[src/rtl/universal_shift_reg.sv]
// N-bit universal shift register: parallel load, logical shift and rotate, run as multi-cycle bursts.
// Optional registered even-parity output is compiled in when USR_PARITY_EN is defined.
module universal_shift_reg #(
  parameter  int N     = 4,
  localparam int AMT_W = $clog2(N + 1)
) (
  input  logic             clk,
  input  logic             reset,
  input  logic             start,
  input  logic [2:0]       op,
  input  logic [AMT_W-1:0] shift_amt,
  input  logic [N-1:0]     parallel_in,
  input  logic             serial_in,
  output logic [N-1:0]     parallel_out,
  output logic             serial_out,
  output logic             busy,
`ifdef USR_PARITY_EN
  output logic             done,
  output logic             parity_out
`else
  output logic             done
`endif
);

  typedef enum logic [1:0] {
    S_IDLE,
    S_RUN,
    S_DONE
  } state_t;

  typedef enum logic [2:0] {
    OP_HOLD  = 3'b000,
    OP_SHR   = 3'b001,
    OP_SHL   = 3'b010,
    OP_LOAD  = 3'b011,
    OP_ROR   = 3'b100,
    OP_ROL   = 3'b101,
    OP_RSV6  = 3'b110,
    OP_RSV7  = 3'b111
  } op_t;

  state_t           state, state_n;
  op_t              op_q, op_n;
  logic [AMT_W-1:0] cnt, cnt_n;
  logic [AMT_W-1:0] amt_clamped;
  logic [N-1:0]     data_q, data_n;
  logic [N-1:0]     q, q_n;
  logic             sout, sout_n;
  logic [N-1:0]     step_q;
  logic             step_out;
  logic             busy_q, done_q;

  assign amt_clamped = (shift_amt > AMT_W'(N)) ? AMT_W'(N) : shift_amt;

  // Single-bit step for the latched op; serial_in is taken live on every step edge.
  always_comb begin
    step_q   = q;
    step_out = sout;
    unique case (op_q)
      OP_SHR: begin
        step_out = q[0];
        step_q   = {serial_in, q[N-1:1]};
      end
      OP_SHL: begin
        step_out = q[N-1];
        step_q   = {q[N-2:0], serial_in};
      end
      OP_ROR: begin
        step_out = q[0];
        step_q   = {q[0], q[N-1:1]};
      end
      OP_ROL: begin
        step_out = q[N-1];
        step_q   = {q[N-2:0], q[N-1]};
      end
      default: begin
        step_q   = q;
        step_out = sout;
      end
    endcase
  end

  always_comb begin
    state_n = state;
    op_n    = op_q;
    cnt_n   = cnt;
    data_n  = data_q;
    q_n     = q;
    sout_n  = sout;
    unique case (state)
      S_IDLE: begin
        if (start) begin
          op_n    = op_t'(op);
          cnt_n   = amt_clamped;
          data_n  = parallel_in;
          state_n = S_RUN;
        end
      end
      S_RUN: begin
        unique case (op_q)
          OP_LOAD: begin
            q_n     = data_q;
            state_n = S_DONE;
          end
          OP_SHR, OP_SHL, OP_ROR, OP_ROL: begin
            // cnt holds the steps still to do; a zero amount finishes at E1 untouched.
            if (cnt == '0) begin
              state_n = S_DONE;
            end else begin
              q_n    = step_q;
              sout_n = step_out;
              cnt_n  = cnt - AMT_W'(1);
              if (cnt == AMT_W'(1)) state_n = S_DONE;
            end
          end
          default: state_n = S_DONE;
        endcase
      end
      S_DONE:  state_n = S_IDLE;
      default: state_n = S_IDLE;
    endcase
  end

  always_ff @(posedge clk) begin
    if (!reset) begin
      state  <= S_IDLE;
      op_q   <= OP_HOLD;
      cnt    <= '0;
      data_q <= '0;
      q      <= '0;
      sout   <= 1'b0;
      busy_q <= 1'b0;
      done_q <= 1'b0;
    end else begin
      state  <= state_n;
      op_q   <= op_n;
      cnt    <= cnt_n;
      data_q <= data_n;
      q      <= q_n;
      sout   <= sout_n;
      busy_q <= (state_n == S_RUN);
      done_q <= (state_n == S_DONE);
    end
  end

  assign parallel_out = q;
  assign serial_out   = sout;
  assign busy         = busy_q;
  assign done         = done_q;

`ifdef USR_PARITY_EN
  logic parity_q;

  always_ff @(posedge clk) begin
    if (!reset) parity_q <= 1'b0;
    else        parity_q <= ^q_n;
  end

  assign parity_out = parity_q;
`endif

endmodule
[config.mk]
export PLATFORM = asap7
export DESIGN_NAME = universal_shift_reg
export DESIGN_NICKNAME = d
export VERILOG_FILES = /design/src/rtl/universal_shift_reg.sv
export SDC_FILE = /design/constraint.sdc
export NUM_CORES = 1
export LEC_CHECK = 0
export ABC_AREA = 1
export BUFFER_PORTS_ARGS = -buffer_cell BUFx2_ASAP7_75t_R
export CAP_MARGIN = 20
export CORE_MARGIN = 1.2
export CORE_UTILIZATION = 35
export CORNER = BC
export DETAILED_ROUTE_END_ITERATION = 12
export GPL_TIMING_DRIVEN = 0
export PLACE_DENSITY = 0.59
export SYNTH_ARGS = -nofsm -noshare
export SYNTH_HDL_FRONTEND = slang
export SYNTH_SLANG_ARGS = --single-unit
[constraint.sdc]
# times in ps, capacitances in fF
create_clock -name clk -period 200 [get_ports clk]
set_clock_uncertainty 20 [all_clocks]
set_input_delay 40 -clock clk [delete_from_list [all_inputs] [get_ports clk]]
set_output_delay 40 -clock clk [all_outputs]
set_load 3 [all_outputs]
Word-level counts from Yosys, hierarchy flattened
Index checks and enable logic that the tools add are counted.
{ "totals": {"register_bits": 19, "out_inout_bits": 7} }
{ "classes": {"n_lt_le_gt_ge": 1, "bitwise": 1, "n_addsub": 1, "mux": 14, "reduce_logical": 12, "n_eq_ne": 14} }
{ "op_table": {"columns": ["op", "n"], "rows": [
  ["$pmux 4 s4", 1],
  ["$mux 3", 4],
  ["$reduce_and 4->1", 3],
  ["$mux 2", 4],
  ["$ne 2x2->1 const B", 4],
  ["$pmux 4 s2", 1],
  ["$eq 3x1->1 const B", 2],
  ["$eq 3x2->1 const B", 2],
  ["$eq 3x3->1 const B", 2],
  ["$pmux 3 s2", 1],
  ["$reduce_bool 2->1", 3],
  ["$ne 5x5->1 const B", 1],
  ["$eq 2x1->1 const B", 2],
  ["$mux 4", 1],
  ["$pmux 2 s2", 1],
  ["$reduce_or 2->1", 2],
  ["$reduce_or 4->1", 1],
  ["$gt 3x3->1 const B", 1],
  ["$logic_not 3->1", 1],
  ["$sub 3x1->3 const B", 1],
  ["$eq 2x2->1 const B", 1],
  ["$logic_not 2->1", 1],
  ["$pmux 1 s2", 1],
  ["$reduce_and 2->1", 1],
  ["$not 1->1", 1]
]} }

Longest topological paths before layout
Gate-level depths: netlist of run 1.
{ "depth": {"ltp_word": 6, "mapped_depth": 9, "ltp_nobuf": 8} }

Worst setup path after synthesis of run 1
No wires, ideal clock.
{ "synth_path": {"path_kind": "register to register", "from": "reg op_q[2]", "to": "reg cnt[2]", "path_stages_with_launch": 9, "arrival_ps": 165.2, "path_buffers": 1, "setup_slack_ps": -0.6, "t_required_ps": 164.6, "period_less_slack_ps": 200.6, "path_cell_list": "DFFHQNx1 > BUFx12f > INVx8 > AOI21x1 > NOR2x2 > OAI21x1 > NAND2x2 > AND2x4 > NOR2x2"} }
{ "synth_between": {"elab_chain_len": 4} }
{ "synth_lines": {"columns": ["item", "line_no", "rtl"], "rows": [
  ["from (decl)", "43", "op_t op_q, op_n;"],
  ["from (signal assigned)", "136", "op_q <= op_n;"],
  ["$eq 3x1->1, or another cell as far along", "100", "unique case (op_q)"],
  ["$reduce_or 4->1 *", "100", null],
  ["$ne 2x2->1 (no source line) *", null, null],
  ["$reduce_and 4->1 (no source line) *", null, null],
  ["to (signal assigned)", "137", "cnt <= cnt_n;"],
  ["to (decl)", "44", "logic [AMT_W-1:0] cnt, cnt_n;"]
]} }
Mark *: on every way between the ends. The rest lies on a longest branch, timed or not.
A chain may end at the register's enable or synchronous reset.

Worst setup path after layout of run 1
{ "layout_path": {"from": "reg op_q[1]", "to": "reg q[2] (netlist: parallel_out[2])"} }
{ "layout_between": {"elab_chain_len": 4} }
{ "layout_lines": {"columns": ["item", "line_no", "rtl"], "rows": [
  ["$eq 3x1->1, or another cell as far along", "59, 100", null],
  ["$reduce_or 4->1 / $pmux 4 s4 (equally long branches)", "100, 59", null],
  ["$ne 5x5->1 (no source line), or another cell as far along", null, null],
  ["$reduce_and 4->1 (no source line) / $pmux 4 s2 (equally long branches)", null, null],
  ["to (signal assigned)", "139", "q <= q_n;"],
  ["to (decl)", "47", "logic [N-1:0] q, q_n;"]
]} }
Parallel ways exist; a longest one is shown, timed or not. The select of a mux whose other input is x is not followed.

==> metrics.md, run 1 <==
| Metric | Value |
|---|---|
| Status | complete, no violations |
| Final wirelength | 309 um |
| CP Cell Sequence | BUFx12 -> INVx8 -> AOI21x1 -> NOR2x2 -> OAI21x1 -> NAND2x2 -> OAI21x1 -> AOI21x1 |
| Crit path kind | flop to flop |
| Bufs and invs on worst path | 2 |
| DRT Pass-1 Iters | 3 |
| Minimum clock period | 192.0 ps |
| RD Place Congestion | 0.5071 |
| Main combinational cell family by area after synthesis | compound AO/OA/AOI/OAI gates |
| Avg Inst Size Synth | 0.1243 um2 |
| Die footprint | 87.89 um2 |
| Hold_ws | 5.269 ps |
| Clock Latency Late Sink | 33 ps |
| Vias in the first global route | 1234 |
| Root Driver | BUFx2 |
| Crit path max fanout | 7 |
| Initial DRC Count | 23 |
| # diodes | 0 |
| Via count | 1244 |
| Leak | 0.01363 uW |
| GRT Residual Overflow | 0 |
| CTS clk-pin slew, worst paths | 22 ps |
| Worst EP arrival | 194 ps |
| I/O pin count | 21 |
| Compound-cell area share of the yosys netlist | 31.51% |
| Worst hold path type | input pin to flop |
| H-tree Lvls | 1 |
| Die extent in x | 9.375 um |
| Max-slew violations | 0 |
| Cell area after layout | 21.64 um2 |
| Slew margin rel. | 86.01% |
| Fin. Hold Viols | 0 |
| Synthesized-area fraction occupied by adder cells | 0% |
| Slowest library cell on the worst path | DFFHQNx1 |
| Req. time, crit path | 202 ps |
| Max Root-Sink Buffers | 2 |
| Xor and xnor area share after synthesis | 0.9418% |
| Post-synthesis sequential area ratio | 29.11% |
| Final worst setup slack | 7.966 ps |
| Slowest cell delay on critical path | 40 ps |
| Area occupied by multi-input gates | 10.21 um2 |
| FILL cells | 253 |
| Cells after synthesis | 137 |
| # port buffers | 20 |
| Pwr per Cell Area | 18510 nW/um2 |
| Final nets | 191 |
| Area growth from synthesis to layout | 27.06% |
| Crit. End Element | flop |
| Final period utilization | 96.02% |
| Startpoint type of the worst setup path | flop |
| Routed vias/inst | 5.504 |
| Die Y | 9.375 um |
| Initial core utilization | 36.50% |
| Row count | 25 |
| Post-place setup slack | -9.773 ps |
| Synthesis Warnings | 1 |
| Post-synthesis register bit count | 17 |
| Placed Area | 19.95 um2 |
| Share of cells above drive strength 1 | 41.48% |
| Synthesized area | 17.03 um2 |
| Remaining DRCs | 0 |
| Simple-gate portion of the synthesized area | 26.80% |
| HPWL after detailed placement | 244.6 um |
| Total track usage | 4.639% |
| CTS Sinks | 17 |
| Largest net degree at the start of global routing | 11 |
| Largest delay contributor family on the critical path | compound AO/OA/AOI/OAI gates |
| Final setup violation count | 0 |
| Fmax achieved | 5207 MHz |
| Reg area | 4.957 um2 |
| Core ar. | 46.66 um2 |
| Max cap viols | 0 |
| Distinct cells, synth | 25 |
| Peak VDD IR | 0.003454 V |
| CTS Buf Count | 3 |
| Routed len/inst | 1.367 um |
| CTS tree | done |
| First-pass GRT wire length | 527 um |
| Syn_nets | 151 |
| Post-DRT Antenna Nets | 0 |
| Actual slew at the worst max-slew pin | 44.76 ps |
-- layout by cell type (no fill, tap or decap), drive strengths merged --
| master | instances |
|---|---|
| OA21 | 10 |
| OAI22 | 1 |
| XNOR2 | 1 |
| NOR2 | 20 |
| AOI21 | 12 |
| AO22 | 2 |
| AOI22 | 2 |
| OA211 | 3 |
| OAI21 | 14 |
| BUF | 44 |
| AND2 | 1 |
| NAND2 | 20 |
| NAND3 | 1 |
| AO21 | 3 |
| AND3 | 4 |
| DFFHQN | 17 |
| INV | 21 |
-- sequential cells by signal (all words and copies together) (netlist names) --
| register | flops |
|---|---|
| serial_out | 1 |
| done | 1 |
| parallel_out | 4 |
| data_q | 4 |
| busy | 1 |
| cnt | 3 |
| op_q | 3 |
-- cells in the mapped netlist --
master,number,area (um2)
INVx8,1,0.1458
OA211x2,3,0.3499
BUFx6f,1,0.1458
AND2x4,1,0.1458
DFFHQNx1,17,4.957
NAND3x1,1,0.1604
BUFx2,2,0.1458
OAI22x1,1,0.1458
OA21x2,10,1.021
AND3x1,4,0.3499
NAND2x2,2,0.2916
NAND2x1,18,1.575
NOR2x2,5,0.7290
INVx6,1,0.1166
INVx1,16,0.6998
AO21x1,3,0.2624
BUFx12f,2,0.5249
AOI22x1,2,0.2916
OAI21x1,14,1.633
INVx4,1,0.08748
AO22x1,2,0.2624
XNOR2x2,1,0.1604
INVx2,2,0.1166
AOI21x1,12,1.400
NOR2x1,15,1.312
-- per-layer routing --
metal | vias to the layer above | track usage, % | routed length [um]
M1 | 522 | - | -
M2 | 661 | 9.772 | 125
M3 | 46 | 9.549 | 155
M4 | 15 | 0.8858 | 13
M5 | 0 | 2.232 | 15
M6 | 0 | 0 | 0
M7 | - | 0 | 0
-- worst paths after layout --
path | from | end | slack, ps | cells past startpoint
max | op_q[1]$_SDFFE_PN0P_ | parallel_out[2]$_SDFFE_PN0P_ | 8 | 8
min | parallel_in[2] | data_q[2]$_SDFFE_PN0P_ | 5 | 2
max reg2reg | op_q[1]$_SDFFE_PN0P_ | parallel_out[2]$_SDFFE_PN0P_ | 8 | 8
min reg2reg | serial_out$_SDFFE_PN0P_ | serial_out$_SDFFE_PN0P_ | 29 | 2
-- power breakdown --
part / total, uW / switching [uW] / leakage (uW) / internal (uW)
combinational: 177 / 97.9 / 0.0107 / 79.2
clock: 67.9 / 41.2 / 0.000174 / 26.8
sequential: 155 / 10.1 / 0.00276 / 145
-- per-stage QoR --
stage / power (uW) / utilization [%] / TNS (ps) / cells
2_1_floorplan: 295.3 / - / 0 / 137
3_3_place_gp: 315.4 / 42.75 / -27.66 / 207
3_5_place_dp: 316.6 / 42.75 / -38.90 / 207
4_1_cts: 386.3 / 44.50 / 0 / 217
5_1_grt: 415.4 / 46.38 / -0.6594 / 226
6_report: 400.5 / 46.38 / 0 / 226
-- final cells by class --
| cell class | count | share of cell area [%] |
|---|---|---|
| buffer | 5 | 3.504 |
| sequential | 17 | 22.91 |
| clock buffer | 4 | 1.348 |
| tap | 50 | 6.739 |
| multi-input combinational | 94 | 47.17 |
| inverter | 21 | 5.526 |
| timing repair buffer | 35 | 12.80 |
-- kinds of logic (layout without fill, tap and decap cells) --
logic type,count (synthesis),in the layout
compound gates,47,47
xor+xnor,1,1
buf+inv,26,65
flops,17,17
simple gates,46,46
-- worst register-to-register path, stage by stage, from the launching register on --
cell      delay, ps
DFFHQNx1         40
BUFx12           24
INVx8             8
AOI21x1          10
NOR2x2           15
OAI21x1          20
NAND2x2          23
OAI21x1          13
AOI21x1          10
-- timing repair --
action,4_1_cts,5_1_grt
pin swaps,4,7
resized for setup,1,4
setup buffers,2,9
endpoints found under the setup margin,6,8
hold buffers,4,0
endpoints found under the hold margin,4,0
Note: power is estimated with default switching activity, not from simulation.
==> run 2: changes to the inputs <==
CORE_MARGIN = 1   (was 1.2)
PLACE_DENSITY = 0.54   (was 0.59)
==> run 2 against run 1 <==
  * Clock power increased by 43%
  * Wire length decreased by 2.6%
  * Die area decreased by 8.4%
  * Fmax down 1.0%
  * Critical path depth unchanged
  * Global-route usage increased by 0.56 points
  * Clock-buffer cell count unchanged
  * Highest routed layer unchanged
==> metrics.md, run 2 (synthesized netlist as in run 1, its figures left out) <==
| Metric | Value |
|---|---|
| Die extent in x | 8.975 um (was 9.375 um) |
| HPWL after detailed placement | 250.8 um (was 244.6 um) |
| Area growth from synthesis to layout | 24.58% (was 27.06%) |
| Largest delay contributor family on the critical path | simple AND/OR/NAND/NOR gates (was compound AO/OA/AOI/OAI gates) |
| Internal power | 270.4 uW (was 251.3 uW) |
| Die Y | 8.975 um (was 9.375 um) |
| Fmax achieved | 5155 MHz (was 5207 MHz) |
| RSZ-0062 raised after global routing | true |
| Final period utilization | 96.99% (was 96.02%) |
| Fin. Hold Viols | 0 (unchanged) |
| Req. time, crit path | 207 ps (was 202 ps) |
| Crit. End Element | flop (unchanged) |
| DRT Pass-1 Iters | 2 (was 3) |
| Worst hold stages | 2 (unchanged) |
| CTS Sinks | 17 (unchanged) |
| Sw Share | 35.64% (was 37.25%) |
| Row count | 25 (unchanged) |
| Minimum clock period | 194.0 ps (was 192.0 ps) |
| Hold_ws | 4.002 ps (was 5.269 ps) |
| Switching Power | 149.7 uW (was 149.2 uW) |
| FILL cells | 277 (was 253) |
| Slew margin rel. | 86.01% (about the same) |
| Most frequent cells in the layout | 29 x BUFx2, 17 x DFFHQNx1, 16 x INVx1, 16 x NAND2x1 (was 30 x BUFx2, 17 x NAND2x1, 17 x DFFHQNx1) |
| Total track usage | 5.195% (was 4.639%) |
| Actual slew at the worst max-slew pin | 44.76 ps (about the same) |
| Max cap viols | 0 (unchanged) |
| Wl on M2 | 117 um (was 125 um) |
| Root Driver | BUFx2 (unchanged) |
| Flop pwr share | 37.0% (was 38.8%) |
| Routed len/inst | 1.374 um (was 1.367 um) |
| Combinational group share of total power | 39.9% (was 44.2%) |
| First-pass GRT wire length | 518 um (was 527 um) |
| Initial DRC Count | 22 (was 23) |
| M3 wire length | 155 um (unchanged) |
| Slowest cell delay on critical path | 45 ps (was 40 ps) |
| Largest net degree at the start of global routing | 11 (unchanged) |
| Final setup violation count | 0 (unchanged) |
| Setup TNS | 0 ps (unchanged) |
| Initial core utilization | 36.50% (unchanged) |
| Reg2reg path depth | 8 (unchanged) |
| I/O pin count | 21 (unchanged) |
| Final nets | 184 (was 191) |
| Post-DRT Antenna Nets | 0 (unchanged) |
| Crit path max fanout | 8 (was 7) |
| Via count | 1181 (was 1244) |
| Die footprint | 80.55 um2 (was 87.89 um2) |
| Stages on worst setup path | 8 (unchanged) |
| # diodes | 0 (unchanged) |
| Area occupied by multi-input gates | 10.26 um2 (was 10.21 um2) |
| Post-place setup slack | -10.90 ps (was -9.773 ps) |
| Reg2reg setup slack | 6 ps (was 8 ps) |
| Peak VDD IR | 0.003011 V (was 0.003454 V) |
| M4 WL | 15 um (was 13 um) |
| Clock Latency Late Sink | 34 ps (was 33 ps) |
| Core ar. | 46.66 um2 (unchanged) |
| Slowest library cell on the worst path | DFFHQNx1 (unchanged) |
| H-tree Lvls | 1 (unchanged) |
| CP Cell Sequence | BUFx12f -> AOI21x1 -> INVx1 -> NAND2x2 -> NAND2x2 -> AOI21x1 -> NOR2x1 -> NOR2x2 (was BUFx12 -> INVx8 -> AOI21x1 -> NOR2x2 -> OAI21x1 -> NAND2x2 -> OAI21x1 -> AOI21x1) |
| Max-slew violations | 0 (unchanged) |
| RD Place Congestion | 0.4981 (was 0.5071) |
| Reg area | 4.957 um2 (unchanged) |
| Commonest non-fill, non-tap cell in the layout | BUFx2 (unchanged) |
| Worst EP arrival | 201 ps (was 194 ps) |
| Leak | 0.01312 uW (was 0.01363 uW) |
| Final wirelength | 301 um (was 309 um) |
| Pwr per Cell Area | 19810 nW/um2 (was 18510 nW/um2) |
| CTS tree | done (unchanged) |
| Routed vias/inst | 5.393 (was 5.504) |
| Worst hold path type | input pin to flop (unchanged) |
| Remaining DRCs | 0 (unchanged) |
| Max Root-Sink Buffers | 2 (unchanged) |
| Bufs and invs on worst path | 2 (unchanged) |
| Clk network pwr share | 23.0% (was 17.0%) |
| Final worst setup slack | 6.018 ps (was 7.966 ps) |
| GRT Residual Overflow | 0 (unchanged) |
| # port buffers | 20 (unchanged) |
| Share of cells above drive strength 1 | 39.64% (was 41.48%) |
| CTS clk-pin slew, worst paths | 24 ps (was 22 ps) |
| Status | complete, no violations (unchanged) |
| CTS Buf Count | 3 (unchanged) |
| Startpoint type of the worst setup path | flop (unchanged) |
| Crit path kind | flop to flop (unchanged) |
| Vias in the first global route | 1205 (was 1234) |
[run 2: cell types whose count changed in the layout (fill, tap and decap cells not counted), sizes merged]
cell	delta
BUF	-7
[run 2: area by class of cell]
cell class	instances	share of cell area, %
multi-input cells	94	48.38
flip-flops and latches	17	23.37
clock buffers	4	2.131
plain buffers	5	3.711
repair buffers	28	10.03
inverters	21	5.498
well taps	50	6.873
[run 2: timing repair]
item                                   in CTS  in global routing
setup buffers                               1                  3
pin swaps                                   3                  3
setup endpoints to repair                   7                  8
endpoints found under the hold margin       4                  0
resized for setup                           1                  4
hold buffers                                4                  0
[run 2: worst paths after layout]
check,startpoint,end
max reg2reg,op_q[2]$_SDFFE_PN0P_,parallel_out[1]$_SDFFE_PN0P_
min,parallel_in[0],data_q[0]$_SDFFE_PN0P_
max,op_q[2]$_SDFFE_PN0P_,parallel_out[1]$_SDFFE_PN0P_
min reg2reg,serial_out$_SDFFE_PN0P_,serial_out$_SDFFE_PN0P_
[run 2: through the flow]
stage                     utilization (%)  instances  total power, uW  instance area [um2]
final                               45.47        219            420.2                21.21
after global placement              42.75        207            316.0                19.95
after CTS                           44.66        216            415.5                20.83
after detailed placement            42.75        207            317.4                19.95
after floorplan                         -        137            295.3                17.03
after global routing                45.47        219            434.8                21.21
[run 2: power groups by stage]
stage / clock [uW] / combinational [uW] / sequential [uW]
after detailed placement: 0 / 156 / 161
after global routing: 103 / 176 / 156
after CTS: 98.9 / 161 / 156
after floorplan: 0 / 135 / 160
final: 96.8 / 168 / 156
after global placement: 0 / 155 / 161
[run 2: layer usage]
metal / vias up / share of wire [%] / track usage, %
M2: 619 / 39 / 10.39
M5: 0 / 4.0 / 2.198
M3: 38 / 51 / 10.82
M7: - / 0 / 0
M6: 0 / 0 / 0
M1: 508 / - / -
M4: 16 / 5.0 / 1.784
==> run 3: changes to the inputs <==
==> constraint.sdc (replaced) <==
# times in ps, capacitances in fF
create_clock -name clk -period 200 [get_ports clk]
set_clock_uncertainty 20 [all_clocks]
set_input_delay 10 -clock clk [delete_from_list [all_inputs] [get_ports clk]]
set_output_delay 10 -clock clk [all_outputs]
set_load 3 [all_outputs]
==> run 3 against run 2 <==
  * Cell area is 8.8% higher
  * Sequential cell count stayed put
  * Die area stayed put
  * Critical endpoint is now serial_out$_SDFFE_PN0P_
  * Largest power group unchanged
==> metrics.md, run 3 (synthesized netlist as in run 1, its figures left out) <==
| Metric | Value |
|---|---|
| Status | complete, no violations (unchanged) |
| # diodes | 0 (unchanged) |
| Slowest cell delay on critical path | 40 ps (was 45 ps) |
| RD Place Congestion | 0.4981 (unchanged) |
| Vias in the first global route | 1356 (was 1205) |
| Crit path max fanout | 8 (unchanged) |
| Crit path kind | flop to flop (unchanged) |
| Minimum clock period | 193.8 ps (was 194.0 ps) |
| CP Cell Sequence | BUFx12 -> INVx6 -> AOI21x1 -> NOR2x2 -> OAI21x1 -> BUFx3 -> AOI21x1 -> OA21x2 (was BUFx12f -> AOI21x1 -> INVx1 -> NAND2x2 -> NAND2x2 -> AOI21x1 -> NOR2x1 -> NOR2x2) |
| CTS Buf Count | 3 (unchanged) |
| Max Root-Sink Buffers | 2 (unchanged) |
| GRT Residual Overflow | 0 (unchanged) |
| Fmax achieved | 5160 MHz (was 5155 MHz) |
| Slowest library cell on the worst path | DFFHQNx1 (unchanged) |
| Initial DRC Count | 11 (was 22) |
| Post-DRT Antenna Nets | 0 (unchanged) |
| Max-slew violations | 0 (unchanged) |
| Core ar. | 46.66 um2 (unchanged) |
| Slew margin rel. | 87.08% (was 86.01%) |
| RSZ-0062 raised after global routing | true (unchanged) |
| Final Util | 49.47% (was 45.47%) |
| # port buffers | 20 (unchanged) |
| Worst hold path type | input pin to flop (unchanged) |
| Initial core utilization | 36.50% (unchanged) |
| CP most frequent cell | AOI21x1 |
| CTS Sinks | 17 (unchanged) |
| Remaining DRCs | 0 (unchanged) |
| Final period utilization | 96.90% (was 96.99%) |
| Fin. Hold Viols | 0 (unchanged) |
| FILL cells | 279 (was 277) |
| Area occupied by multi-input gates | 10.26 um2 (unchanged) |
| Max cap viols | 0 (unchanged) |
| DRT Pass-1 Iters | 2 (unchanged) |
| Leak | 0.01425 uW (was 0.01312 uW) |
| Cell area after layout | 23.08 um2 (was 21.21 um2) |
| First-pass GRT wire length | 552 um (was 518 um) |
| Worst EP arrival | 201 ps (about the same) |
| Post-Layout Cell Count | 245 (was 219) |
| Total track usage | 5.501% (was 5.195%) |
| Clock Latency Late Sink | 34 ps (about the same) |
| Final setup violation count | 0 (unchanged) |
| Most frequent cells in the layout | 56 x BUFx2, 17 x DFFHQNx1, 16 x NAND2x1 (was 29 x BUFx2, 17 x DFFHQNx1, 16 x INVx1, 16 x NAND2x1) |
| Share of cells above drive strength 1 | 48.21% (was 39.64%) |
| Commonest non-fill, non-tap cell in the layout | BUFx2 (unchanged) |
| Reg area | 4.957 um2 (unchanged) |
| Row count | 25 (unchanged) |
| Actual slew at the worst max-slew pin | 41.35 ps (was 44.76 ps) |
| Crit. End Element | flop (unchanged) |
| Largest net degree at the start of global routing | 11 (unchanged) |
| I/O pin count | 21 (unchanged) |
| HPWL after detailed placement | 250.8 um (unchanged) |
| Req. time, crit path | 207 ps (about the same) |
| Final nets | 210 (was 184) |
| Startpoint type of the worst setup path | flop (unchanged) |
| Die extent in x | 8.975 um (unchanged) |
| Root Driver | BUFx2 (unchanged) |
| Area growth from synthesis to layout | 35.53% (was 24.58%) |
| Die footprint | 80.55 um2 (unchanged) |
| CTS tree | done (unchanged) |
| H-tree Lvls | 1 (unchanged) |
| Die Y | 8.975 um (unchanged) |
| Pwr per Cell Area | 18840 nW/um2 (was 19810 nW/um2) |
| Via count | 1302 (was 1181) |
| Placed Cells | 207 (unchanged) |
| Placed Area | 19.95 um2 (unchanged) |
| Peak VDD IR | 0.003079 V (was 0.003011 V) |
| Final wirelength | 321 um (was 301 um) |
| Routed vias/inst | 5.314 (was 5.393) |
| CTS clk-pin slew, worst paths | 22 ps (was 24 ps) |
| Routed len/inst | 1.310 um (was 1.374 um) |
-- run 3: final timing paths --
check                               start                      end  slack [ps]  cells after the start
setup reg to reg     op_q[1]$_SDFFE_PN0P_  serial_out$_SDFFE_PN0P_           6                      8
hold / removal                      op[1]     op_q[1]$_SDFFE_PN0P_           5                      5
hold reg to reg   serial_out$_SDFFE_PN0P_  serial_out$_SDFFE_PN0P_          29                      2
setup / recovery     op_q[1]$_SDFFE_PN0P_  serial_out$_SDFFE_PN0P_           6                      8
-- run 3: final cells by class --
class                   instances  area share (%)
repair buffers                 54           17.37
clock buffers                   4           1.958
flip-flops and latches         17           21.48
plain buffers                   5           3.285
inverters                      21           5.117
multi-input cells              94           44.47
well taps                      50           6.317
-- run 3: worst max-delay path, delay by kind of cell (launching register included) --
| kind | cells | cell delay, ps |
|---|---|---|
| AO/OA/AOI/OAI | 4 | 55 |
| buffers and inverters | 3 | 55 |
| flip-flops | 1 | 40 |
| AND/OR/NAND/NOR | 1 | 14 |
-- run 3: per-layer routing --
metal / track usage [%] / routed length, um
M7: 0 / 0
M6: 0 / 0
M5: 2.198 / 14
M4: 1.522 / 15
M3: 12.35 / 169
M2: 10.41 / 121
-- run 3: repair_timing --
item,in CTS,in global routing
endpoints found under the setup margin,7,11
pin swaps,3,3
resized for setup,1,6
gates cloned,0,0
endpoints found under the hold margin,15,0
setup buffers,1,2
hold buffers,31,0
-- run 3: stage by stage --
stage               worst slack [ps]  hold slack, ps  total power, uW  setup TNS [ps]
floorplan                     0.8710          -4.429            295.3               0
global placement              -9.320           7.126            316.0          -36.85
detailed placement            -10.90           7.237            317.4          -46.83
CTS                            1.845           4.503            430.8               0
global route                 -0.2389           4.131            449.0         -0.2389
finish                         6.208           4.926            434.9               0
-- run 3: power by group --
part | switching, uW | total (uW) | leakage, uW | internal, uW
logic | 100 | 182 | 0.0111 | 81.3
clock network | 43.8 | 97.9 | 0.000359 | 54.0
registers | 9.95 | 155 | 0.00276 | 145
total | 154 | 435 | 0.0143 | 281
